<file path="src/rtl/decode_stage_p.sv">
// MISC-V decode stage: register file, instruction decode, ID-stage branch resolution,
// hazard detection and ID/EX register. Optional macro REGFILE_BYPASS_EN adds write-read bypass.
module decode_stage_p #(
    parameter int unsigned DATA_W = 16,
    parameter int unsigned PC_W   = 16
) (
    input  logic              i_clk,
    input  logic              i_reset,
    input  logic [15:0]       i_ir_in,
    input  logic [PC_W-1:0]   i_pc_in,
    input  logic [PC_W-1:0]   i_ipcp2,
    input  logic              i_id_valid,
    input  logic [2:0]        i_load_addr,
    input  logic [DATA_W-1:0] i_load_data,
    input  logic              i_rf_write,
    input  logic              i_fwd_sel1,
    input  logic              i_fwd_sel2,
    input  logic [DATA_W-1:0] i_fwd_data,
    input  logic              i_ex_stall,
    output logic              o_reg_write,
    output logic              o_alu_src,
    output logic              o_mem_write,
    output logic              o_mem_read,
    output logic              o_valid,
    output logic [2:0]        o_alu_op,
    output logic [1:0]        o_reg_store,
    output logic [PC_W-1:0]   o_opcp2,
    output logic [DATA_W-1:0] o_arg1,
    output logic [DATA_W-1:0] o_arg2,
    output logic [DATA_W-1:0] o_arg3,
    output logic [DATA_W-1:0] o_imm,
    output logic [2:0]        o_rs1,
    output logic [2:0]        o_rs2,
    output logic [2:0]        o_rd,
    output logic              o_stall_if,
    output logic              o_jump,
    output logic [PC_W-1:0]   o_new_pc
);

    localparam logic [3:0] OP_R   = 4'h0;
    localparam logic [3:0] OP_I   = 4'h1;
    localparam logic [3:0] OP_LW  = 4'h2;
    localparam logic [3:0] OP_SW  = 4'h3;
    localparam logic [3:0] OP_BEQ = 4'h4;
    localparam logic [3:0] OP_BNE = 4'h5;
    localparam logic [3:0] OP_JAL = 4'h6;

    typedef struct packed {
        logic              reg_write;
        logic              alu_src;
        logic              mem_write;
        logic              mem_read;
        logic              valid;
        logic [2:0]        alu_op;
        logic [1:0]        reg_store;
        logic [PC_W-1:0]   opcp2;
        logic [DATA_W-1:0] arg1;
        logic [DATA_W-1:0] arg2;
        logic [DATA_W-1:0] arg3;
        logic [DATA_W-1:0] imm;
        logic [2:0]        rs1;
        logic [2:0]        rs2;
        logic [2:0]        rd;
    } idex_t;

    logic [DATA_W-1:0] r_rf [8];
    idex_t             r_idex;
    idex_t             w_dec;

    logic [3:0]        w_op;
    logic [2:0]        w_rd, w_rs1, w_rs2;
    logic [DATA_W-1:0] w_rd1, w_rd2, w_rd3;
    logic [DATA_W-1:0] w_cmp_a, w_cmp_b;
    logic              w_is_br, w_is_jal, w_uses_rs2, w_taken;
    logic              w_ex_lw, w_ex_wr, w_hazard;
    logic [PC_W-1:0]   w_off, w_target;

    assign w_op  = i_ir_in[3:0];
    assign w_rd  = i_ir_in[6:4];
    assign w_rs1 = i_ir_in[9:7];
    assign w_rs2 = i_ir_in[12:10];

    function automatic logic [DATA_W-1:0] rf_read(input logic [2:0] idx);
        logic [DATA_W-1:0] val;
        val = r_rf[idx];
`ifdef REGFILE_BYPASS_EN
        if (i_rf_write && (i_load_addr == idx)) val = i_load_data;
`endif
        if (idx == 3'd0) val = '0;
        return val;
    endfunction

    always_ff @(posedge i_clk or posedge i_reset) begin
        if (i_reset) begin
            for (int i = 0; i < 8; i++) r_rf[i] <= '0;
        end else if (i_rf_write && (i_load_addr != 3'd0)) begin
            r_rf[i_load_addr] <= i_load_data;
        end
    end

    assign w_rd1 = rf_read(w_rs1);
    assign w_rd2 = rf_read(w_rs2);
    assign w_rd3 = rf_read(w_rd);

    assign w_is_br    = (w_op == OP_BEQ) || (w_op == OP_BNE);
    assign w_is_jal   = (w_op == OP_JAL);
    assign w_uses_rs2 = (w_op == OP_R) || (w_op == OP_SW) || w_is_br;

    assign w_cmp_a = i_fwd_sel1 ? i_fwd_data : w_rd1;
    assign w_cmp_b = i_fwd_sel2 ? i_fwd_data : w_rd2;
    assign w_taken = ((w_op == OP_BEQ) && (w_cmp_a == w_cmp_b)) ||
                     ((w_op == OP_BNE) && (w_cmp_a != w_cmp_b));

    // Offsets are halfword counts; the add wraps modulo 2^PC_W.
    assign w_off    = w_is_jal ? PC_W'($signed(i_ir_in[15:7]))
                               : PC_W'($signed({i_ir_in[15:13], i_ir_in[6:4]}));
    assign w_target = i_pc_in + (w_off << 1);

    assign w_ex_lw  = r_idex.valid && r_idex.mem_read && (r_idex.rd != 3'd0);
    assign w_ex_wr  = r_idex.valid && r_idex.reg_write && (r_idex.rd != 3'd0);
    assign w_hazard = i_id_valid && (
        (w_ex_lw && ((r_idex.rd == w_rs1) || (w_uses_rs2 && (r_idex.rd == w_rs2)))) ||
        (w_is_br && w_ex_wr && ((r_idex.rd == w_rs1) || (r_idex.rd == w_rs2))));

    assign o_stall_if = w_hazard || i_ex_stall;
    assign o_jump     = i_id_valid && !o_stall_if && (w_is_jal || w_taken);
    assign o_new_pc   = o_jump ? w_target : i_ipcp2;

    always_comb begin
        w_dec       = '0;
        w_dec.valid = 1'b1;
        w_dec.opcp2 = i_ipcp2;
        w_dec.arg1  = w_rd1;
        w_dec.arg2  = w_rd2;
        w_dec.arg3  = w_rd3;
        w_dec.rs1   = w_rs1;
        w_dec.rs2   = w_rs2;
        w_dec.rd    = w_rd;
        case (w_op)
            OP_R: begin
                w_dec.reg_write = 1'b1;
                w_dec.alu_src   = 1'b1;
                w_dec.alu_op    = i_ir_in[15:13];
                w_dec.reg_store = 2'b01;
            end
            OP_I, OP_LW: begin
                w_dec.reg_write = 1'b1;
                w_dec.alu_op    = 3'b001;
                w_dec.imm       = DATA_W'($signed(i_ir_in[15:10]));
                w_dec.mem_read  = (w_op == OP_LW);
                w_dec.reg_store = (w_op == OP_LW) ? 2'b00 : 2'b01;
            end
            OP_SW: begin
                w_dec.alu_op    = 3'b001;
                w_dec.mem_write = 1'b1;
                w_dec.imm       = DATA_W'($signed(i_ir_in[15:10]));
            end
            OP_BEQ, OP_BNE: ;
            OP_JAL: begin
                w_dec.reg_write = 1'b1;
                w_dec.reg_store = 2'b10;
                w_dec.imm       = DATA_W'($signed(i_ir_in[15:7]));
            end
            default: w_dec = '0;
        endcase
    end

    always_ff @(posedge i_clk or posedge i_reset) begin
        if (i_reset) begin
            r_idex <= '0;
        end else if (i_ex_stall) begin
            r_idex <= r_idex;
        end else if (w_hazard || !i_id_valid) begin
            r_idex <= '0;
        end else begin
            r_idex <= w_dec;
        end
    end

    assign o_reg_write = r_idex.reg_write;
    assign o_alu_src   = r_idex.alu_src;
    assign o_mem_write = r_idex.mem_write;
    assign o_mem_read  = r_idex.mem_read;
    assign o_valid     = r_idex.valid;
    assign o_alu_op    = r_idex.alu_op;
    assign o_reg_store = r_idex.reg_store;
    assign o_opcp2     = r_idex.opcp2;
    assign o_arg1      = r_idex.arg1;
    assign o_arg2      = r_idex.arg2;
    assign o_arg3      = r_idex.arg3;
    assign o_imm       = r_idex.imm;
    assign o_rs1       = r_idex.rs1;
    assign o_rs2       = r_idex.rs2;
    assign o_rd        = r_idex.rd;

endmodule

</file>
<file path="config.mk">
export PLATFORM = asap7
export DESIGN_NAME = decode_stage_p
export DESIGN_NICKNAME = d
export VERILOG_FILES = /design/src/rtl/decode_stage_p.sv
export SDC_FILE = /design/constraint.sdc
export NUM_CORES = 1
export LEC_CHECK = 0
export BUFFER_PORTS_ARGS = -buffer_cell BUFx3_ASAP7_75t_R
export CORE_MARGIN = 1.5
export CORE_UTILIZATION = 54
export CORNER = BC
export CTS_CLUSTER_DIAMETER = 20
export DETAILED_ROUTE_END_ITERATION = 7
export PLACE_DENSITY = 0.81
export RECOVER_POWER = 25
export SLEW_MARGIN = 20
export SYNTH_ARGS = -nofsm -noshare
export SYNTH_HDL_FRONTEND = slang
export SYNTH_SLANG_ARGS = --single-unit
</file>
<file path="constraint.sdc">
# times in ps, capacitances in fF
create_clock -name i_clk -period 700 [get_ports i_clk]
set_clock_uncertainty 15 [all_clocks]
set_input_delay 210 -clock i_clk [delete_from_list [all_inputs] [get_ports i_clk]]
set_output_delay 210 -clock i_clk [all_outputs]
set_load 0.5 [all_outputs]
</file>
Yosys cells after proc, flatten, opt, wreduce, memory -nomap -nowiden
Index checks and enable logic that the tools add are counted.
- register bits: 227
- input bits: 90
- output and inout port bits: 117
- logic and storage cells: 111
- $add $sub $neg: 1
- $lt $le $gt $ge: 5
- equality and inequality tests: 10
- mux-type cells: 31
- bitwise logic cells: 4
- reductions and logical operators: 37
- operator list (kind ; number):
    $mux W16 ; 13
    $bmux W16 S3 ; 3
    $bwmux W128 ; 1
    $mux W99 ; 1
    $mux W64 ; 1
    $demux W16 S3 ; 1
    $pmux W16 S2 ; 1
    $add A16 B16 Y16 ; 1
    $eq A16 B16 Y1 ; 1
    $ge A4 B4 Y1 const B ; 4
    $ne A16 B16 Y1 ; 1
    $not A3 Y4 ; 4
    $logic_and A1 B1 Y1 ; 15
    $eq A4 B3 Y1 const B ; 3
    $logic_or A1 B1 Y1 ; 10
    $logic_not A3 Y1 ; 3
    $mux W9 ; 1
    $eq A4 B2 Y1 const B ; 2
    $mux W8 ; 1
    $reduce_or A7 Y1 ; 1
    $eq A3 B3 Y1 ; 2
    $mux W1 ; 6
    $pmux W2 S3 ; 1
    $pmux W3 S2 ; 1
    8 further kinds ; 10

Longest topological paths before layout
Gate-level depths: netlist of run 1.
- word-level depth: 13
- mapped depth: 14

Least setup slack after synthesis of run 1
No wires, ideal clock.
- path type: input -> output
- start: in i_ir_in[7]
- end: out o_new_pc[10]
- arrival time: 481.2 ps
- required time: 475.0 ps
- slack: -6.2 ps
- stages on the path: 13
- cells stage by stage: BUFx6f > BUFx12f > OR2x2 > OA211x2 > AO221x1 > OA21x2 > XNOR2x2 > AND4x1 > AND4x1 > AO211x2 > OAI21x1 > BUFx6f > AO21x2
- longest elaborated chain between the ends: 12
- elaborated cells between the ends (all ways): 27
- those cells by class: 1 x add/sub; 3 x eq/ne; 7 x mux; 1 x bitwise; 15 x reduce/logical
- ends and longest elaborated chain (element ; line ; RTL):
    start: declaration ; 9 ; input logic [15:0] i_ir_in,
    $not A3 Y4 (implied by the code) ; 85 ; val = r_rf[idx];
    $bmux W16 S3 ; 85 ;
    $mux W16 (implied by the code) (2 in a row) ; 85 ;
    $mux W16 ; 89 ; if (idx == 3'd0) val = '0;
    $mux W16 ; 109 ; assign w_cmp_a = i_fwd_sel1 ? i_fwd_data : w_rd1;
    $eq A16 B16 Y1 or $ne A16 B16 Y1 (tied branches) ; 111, 112 ;
    $logic_and A1 B1 Y1, on equally long branches ; 111, 112 ;
    $logic_or A1 B1 Y1 ; 111 ; assign w_taken = ((w_op == OP_BEQ) && (w_cmp_a == w_cmp_b)) ||
    $logic_or A1 B1 Y1 ; 126 ; assign o_jump = i_id_valid && !o_stall_if && (w_is_jal || w_taken);
    $logic_and A1 B1 Y1 (*) ; 126 ;
    named net o_jump ; 36 ; output logic o_jump,
    $mux W16 (*) ; 127 ; assign o_new_pc = o_jump ? w_target : i_ipcp2;
    end: declaration ; 37 ; output logic [PC_W-1:0] o_new_pc
Mark *: on every way through the listed nets, which the timed path passes. The rest lies on a longest branch. The select of a mux whose other input is x is not followed.

Final worst setup path of run 1
- start: in i_ir_in[11]
- end: out o_new_pc[12]
- longest elaborated chain between the ends: 12
- elaborated cells between the ends (all ways): 28
- those cells by class: 1 x add/sub; 3 x eq/ne; 7 x mux; 1 x bitwise; 16 x reduce/logical
- ends and longest elaborated chain (element ; line ; RTL):
    $not A3 Y4 (implied by the code) ; 85 ;
    $bmux W16 S3 ; 85 ;
    $mux W16 (implied by the code) (2 in a row) ; 85 ;
    $mux W16 ; 89 ;
    $mux W16 ; 110 ; assign w_cmp_b = i_fwd_sel2 ? i_fwd_data : w_rd2;
    $eq A16 B16 Y1 or $ne A16 B16 Y1 (tied branches) ; 111, 112 ;
    $logic_and A1 B1 Y1, on equally long branches ; 111, 112 ;
    $logic_or A1 B1 Y1 ; 111 ;
    $logic_or A1 B1 Y1 ; 126 ;
    $logic_and A1 B1 Y1 ; 126 ;
    $mux W16 (*) ; 127 ;
Every way passes the cells marked *; elsewhere a longest branch is shown, timed or not. The select of a mux whose other input is x is not followed.

==> flow_metrics.tcl, run 1 <==
set metrics [dict create \
    status "finished, violations left" \
    violations "max-capacitance violations, max-slew violations, negative setup slack" \
    reg2reg_slack_ps 336 \
    power.leakage_nw 141 \
    cp-start-kind "primary input" \
    htree_levels 1 \
    worst_pin_slew_ps 386 \
    syn_inst 1560 \
    place_area_um2 248 \
    avgSynthCellArea_um2 0.137 \
    hold_slack_ps 22.3 \
    synth.distinct_cells 48 \
    area_growth_pct 20.2 \
    clkSinkCount 204 \
    yosys_warnings 1 \
    drt_wl_total_um 5870 \
    pwr-share-clk_pct 27.1 \
    insertion_delay_ps 75 \
    start_util_pct 54.6 \
    nNetsFinal 2111 \
    synthTopCellsByCount "NAND2x1 (233), DFFASRHQNx1 (204), INVx1 (177)" \
    die_x_um 22.9 \
    maxSlewViolCount 54 \
    fin_crit_sh_pct 104 \
    cts_tree "built" \
    fp.dieH_um 22.9 \
    rsz0062_at_grt "yes" \
    finalWorstSetupSlack_ps -27.0 \
    rows 73 \
    yosysTopAreaCellShare_pct 36.2 \
    n_antenna_cell 0 \
    path_max_fanout 10 \
    drcViolationCount 0 \
    internal-power_mw 0.949 \
    yosys-top-cells-area "DFFASRHQNx1 (36%), NAND2x1 (9.5%), OA21x2 (8.0%)" \
    design.core.area_um2 392 \
    num_vias 17700 \
    switching_power_mw 0.457 \
    hp-class "reg2reg" \
    critPathRequiredTime_ps 475 \
    grt_first_pass_wirelength_um 8740 \
    grt_overflow 0 \
    p_sw_share_pct 32.5 \
    finalHoldViolCount 0 \
    layout-drive-gt1-share_pct 44.4 \
    dr.first_iter.drc_count 448 \
    syn_area_um2 214 \
    root_buffer "BUFx4" \
    end_kind "primary output" \
    cap_viol_max_count 1 \
    fmax_mhz 1380 \
    cp.arrival_ps 502 \
    grtUsageTotal_pct 12.8 \
    synth-main-ff-cell "DFFASRHQNx1" \
    ir_drop_v 0.00167 \
    io_buffers 206 \
    fillers 1926 \
    avgViaCountPerCell 8.10 \
    grt_pass1_vias 15200 \
    synth_most_common_cell "NAND2x1" \
    slew_headroom_pct -20.7 \
    grt_max_degree 85 \
    die_area_um2 524 \
    clk_path_buf_depth 3 \
    firstDrtPassIters 4 \
    ant_nets 0 \
    dp_hpwl_um 4290 \
    comb_power_share_pct 37.1 \
    avgRoutedWirePerCell_um 2.69 \
    power.density_nw_per_um2 5470 \
    cts_buffers 24 \
    worst-setup-path-type "in2out" \
    seq_area_frac_synth_pct 36.2 \
    path_clk_slew_ps 13 \
    finalSetupTns_ps -422 \
    routabilityCongestion 0.600 \
    pwr-share-seq_pct 35.8 \
    final_area_um2 257 \
    min_period_ps 727 \
    async_flop_share_pct 100 \
    yosysTopAreaCell "DFFASRHQNx1" \
    pre_cts_slack_ps -32.4 \
    ys_seq_elements 204 \
    setup-violations-final 17 \
    pin_count 207 \
]
==> metrics by stage <==
| stage | total power, mW | instances | utilization [%] |
|---|---|---|---|
| 2_1_floorplan | 0.899 | 1763 | - |
| 3_3_place_gp | 1.01 | 2119 | 63.2 |
| 3_5_place_dp | 1.01 | 2119 | 63.2 |
| 4_1_cts | 1.40 | 2181 | 65.5 |
| 5_1_grt | 1.44 | 2183 | 65.6 |
| 6_report | 1.41 | 2183 | 65.6 |
==> cell type report <==
type	instances	area (um^2)	area share (%)
Timing Repair Buffer	368	35.2	13.7
Multi-Input combinational cell	1036	117	45.5
Sequential cell	204	77.3	30.1
Tie cell	204	8.92	3.47
Inverter	182	8.11	3.15
Tap cell	146	4.26	1.66
Clock buffer	43	6.34	2.47
==> path summary, 6_finish.rpt <==
path | startpoint | to | depth (start not counted)
setup / recovery | i_ir_in[11] | o_new_pc[12] | 14
min in group asynchronous | i_reset | o_arg1[7] | 2
setup reg to reg | o_rd[0] | o_arg2[4] | 9
hold / removal | o_arg2[10] | o_arg2[10] | 1
max in group asynchronous | i_reset | r_rf[22] | 3
hold reg to reg | o_arg2[10] | o_arg2[10] | 1
==> worst max-delay path, stage by stage <==
cell	delay (ps)
BUFx4f	16
BUFx3	17
NAND2x1	5
OA211x2	28
OR3x1	21
OA211x2	33
XNOR2x2	23
OA22x2	16
AND4x2	31
AO211x2	30
BUFx6f	16
OA211x2	21
AO31x2	18
BUFx3	12
==> cell usage in the layout, fill, tap and decap left out, drive strengths merged <==
| cell type | count |
|---|---|
| AO32 | 80 |
| AO21 | 72 |
| OR2 | 32 |
| AOI21 | 7 |
| OR3 | 36 |
| AND4 | 18 |
| MAJ | 9 |
| FA | 1 |
| AND5 | 9 |
| OA222 | 14 |
| OA21 | 168 |
| AO22 | 5 |
| NOR2 | 6 |
| AO211 | 18 |
| NOR3 | 4 |
| AND3 | 14 |
| AO221 | 31 |
| AO222 | 1 |
| OA221 | 1 |
| OR4 | 8 |
| OAI22 | 13 |
| INV | 182 |
| XOR2 | 13 |
| AND2 | 54 |
| OAI21 | 13 |
| NAND3 | 1 |
| AO31 | 18 |
| OA22 | 5 |
| XNOR2 | 43 |
| TIEHI | 204 |
| DFFASRHQN | 204 |
| AOI22 | 1 |
| NAND2 | 234 |
| BUF | 411 |
| OA211 | 88 |
| OA31 | 18 |
| OR5 | 1 |
==> power groups by stage <==
stage	Combinational (mW)	Clock [mW]	Sequential (mW)
finish	0.522	0.382	0.503
global route	0.539	0.397	0.505
CTS	0.516	0.381	0.500
detailed placement	0.508	0	0.507
global placement	0.501	0	0.506
floorplan	0.400	0	0.500
==> sequential cells by signal (all words and copies together), names as in the netlist <==
| signal | cells |
|---|---|
| o_alu_op | 3 |
| o_alu_src | 1 |
| o_arg1 | 16 |
| o_arg2 | 16 |
| o_arg3 | 16 |
| o_imm | 9 |
| o_mem_read | 1 |
| o_mem_write | 1 |
| o_opcp2 | 16 |
| o_rd | 3 |
| o_reg_store | 2 |
| o_reg_write | 1 |
| o_rs1 | 3 |
| o_rs2 | 3 |
| o_valid | 1 |
| r_rf | 112 |
==> cell families after synthesis <==
| group | Yosys count | synth area share, % |
|---|---|---|
| compound gates | 553 | 32.1 |
| simple gates | 417 | 17.6 |
| buf+inv | 319 | 9.25 |
| flops | 204 | 36.2 |
| xor+xnor | 56 | 4.25 |
| fa+ha+maj | 10 | 0.648 |
| other cells | 1 | 0.0205 |
==> layer usage <==
metal	up-vias	GRT usage, %	wire (um)
M1	6213	-	-
M5	3	2.81	179
M3	1671	25.8	2830
M2	9639	30.3	1960
M7	-	0	3
M4	160	3.91	889
M6	3	0	0
==> what timing repair did <==
item | CTS | global route
cloned | 5 | 1
hold buffers | 0 | 0
pin swaps | 11 | 8
setup buffers | 14 | 1
setup endpoints to repair | 17 | 17
resized for setup | 27 | 6
Power figures use the tool's default switching activity.
==> run 2: changes to the inputs <==
--- a/config.mk
+++ b/config.mk
@@ -6,6 +6,7 @@
 export NUM_CORES = 1
 export LEC_CHECK = 0
 export BUFFER_PORTS_ARGS = -buffer_cell BUFx3_ASAP7_75t_R
+export CORE_ASPECT_RATIO = 1.25
 export CORE_MARGIN = 1.5
 export CORE_UTILIZATION = 54
 export CORNER = BC
==> flow_metrics.tcl, run 2 (synthesis gave the netlist of run 1 again) <==
set metrics [dict create \
    path_clk_slew_ps 14 \
    final_area_um2 254 \
    n_antenna_cell 0 \
    dp_hpwl_um 4330 \
    largest-register "r_rf" \
    cts_hold_buf 0 \
    critPathRequiredTime_ps 475 \
    avgViaCountPerCell 8.08 \
    ir_drop_v 0.00229 \
    setup-violations-final 17 \
    grt_overflow 0 \
    finalHoldViolCount 0 \
    path_max_fanout 17 \
    final_cell_mix "BUFx3 (307), NAND2x1 (231), DFFASRHQNx1 (204), TIEHIx1 (204), INVx1 (176)" \
    maxSlewViolCount 0 \
    drcViolationCount 0 \
    power.density_nw_per_um2 5280 \
    place_area_um2 248 \
    power.leakage_nw 140 \
    clk_path_buf_depth 3 \
    clkSinkCount 204 \
    root_buffer "BUFx8" \
    firstDrtPassIters 4 \
    grtUsageTotal_pct 12.7 \
    largest_register_ffs 112 \
    cts_tree "built" \
    worst_pin_slew_ps 241 \
    hp-class "reg2reg" \
    dr.first_iter.drc_count 562 \
    fin_crit_sh_pct 104 \
    io_buffers 206 \
    layout-drive-gt1-share_pct 43.4 \
    fp.dieH_um 25.2 \
    avgRoutedWirePerCell_um 2.68 \
    ant_nets 0 \
    drt_wl_total_um 5800 \
    grt_first_pass_wirelength_um 8630 \
    die_x_um 20.8 \
    start_util_pct 55.0 \
    design.core.area_um2 389 \
    end_kind "primary output" \
    die_area_um2 525 \
    worst-setup-path-type "in2out" \
    rows 81 \
    violations "negative setup slack" \
    slew_headroom_pct 24.8 \
    grt_pass1_vias 15300 \
    layout_commonest_cell "BUFx3" \
    cp.arrival_ps 502 \
    fmax_mhz 1380 \
    status "finished, violations left" \
    hold_slack_ps 22.7 \
    slowest_stage "AND4x1" \
    grt_max_degree 90 \
    area_growth_pct 19.0 \
    fin_util_pct 65.5 \
    max_stage_delay_ps 30 \
    rsz0062_at_grt "yes" \
    pin_count 207 \
    insertion_delay_ps 66 \
    routabilityCongestion 0.636 \
    num_vias 17400 \
    nNetsFinal 2085 \
    cp_cell_sequence "BUFx12f > BUFx3 > OR2x2 > OA211x2 > AO221x1 > OA21x2 > XNOR2x1 > AND4x1 > AND4x1 > AO211x2 > OAI21x1 > BUFx6f > AO21x2 > BUFx3" \
    min_period_ps 727 \
    cp-start-kind "primary input" \
    htree_levels 1 \
    finalWorstSetupSlack_ps -26.7 \
    cap_viol_max_count 0 \
    cts_buffers 12 \
]
-- run 2: cell types whose count changed in the layout (fill, tap and decap cells not counted), sizes merged --
| cell | change |
|---|---|
| AND2 | +1 |
| BUF | -43 |
| INV | +3 |
-- run 2: worst max-delay path: cells and delay by family --
kind / cells / cell delay, ps
AND/OR/NAND/NOR: 3 / 73
buffers and inverters: 4 / 61
AO/OA/AOI/OAI: 6 / 136
XOR/XNOR: 1 / 9
-- run 2: power by group --
part / internal (mW) / switching [mW] / total, mW
registers: 0.426 / 0.0740 / 0.500
clock network: 0.164 / 0.157 / 0.321
logic: 0.297 / 0.225 / 0.522
total: 0.887 / 0.456 / 1.34
-- run 2: metal layers --
metal	wire, um	GRT usage [%]	part of all wire, %	vias to the layer above
M1	-	-	-	6150
M2	1810	27.9	31	9516
M3	2970	27.7	51	1606
M4	806	3.16	14	175
M5	209	2.94	3.6	2
M6	0	0	0	0
M7	0	0	0	-
-- run 2: timing repair --
item / 4_1_cts / 5_1_grt
gates resized for setup: 31 / 7
setup buffers: 6 / 2
setup endpoints to repair: 17 / 17
cloned: 3 / 0
pin swaps: 12 / 7
-- run 2: cell type report --
class / count / area [um^2]
Sequential cell: 204 / 77.3
Tap cell: 162 / 4.72
Timing Repair Buffer: 353 / 33.9
Multi-Input combinational cell: 1037 / 117
Tie cell: 204 / 8.92
Fill cell: 2004 / 134
Clock inverter: 3 / 0.277
Inverter: 182 / 8.15
Clock buffer: 15 / 4.04
-- run 2: final timing paths --
path	slack, ps	endpoint	depth (start not counted)	from
setup / recovery	-27	o_new_pc[10]	14	i_ir_in[7]
hold / removal	23	o_arg1[2]	1	o_arg1[2]
setup reg to reg	337	o_arg3[2]	8	o_rd[0]
hold reg to reg	23	o_arg1[2]	1	o_arg1[2]
max in group asynchronous	303	r_rf[54]	5	i_reset
min in group asynchronous	126	o_arg2[3]	2	i_reset
-- run 2: through the flow --
step | TNS [ps] | power, mW | setup slack, ps | instances
after floorplan | -3.29 | 0.899 | -0.548 | 1763
after global placement | -452 | 1.01 | -33.2 | 2129
after detailed placement | -499 | 1.02 | -36.6 | 2129
after CTS | -352 | 1.33 | -24.8 | 2156
after global routing | -432 | 1.38 | -29.0 | 2160
final | -384 | 1.34 | -26.7 | 2160
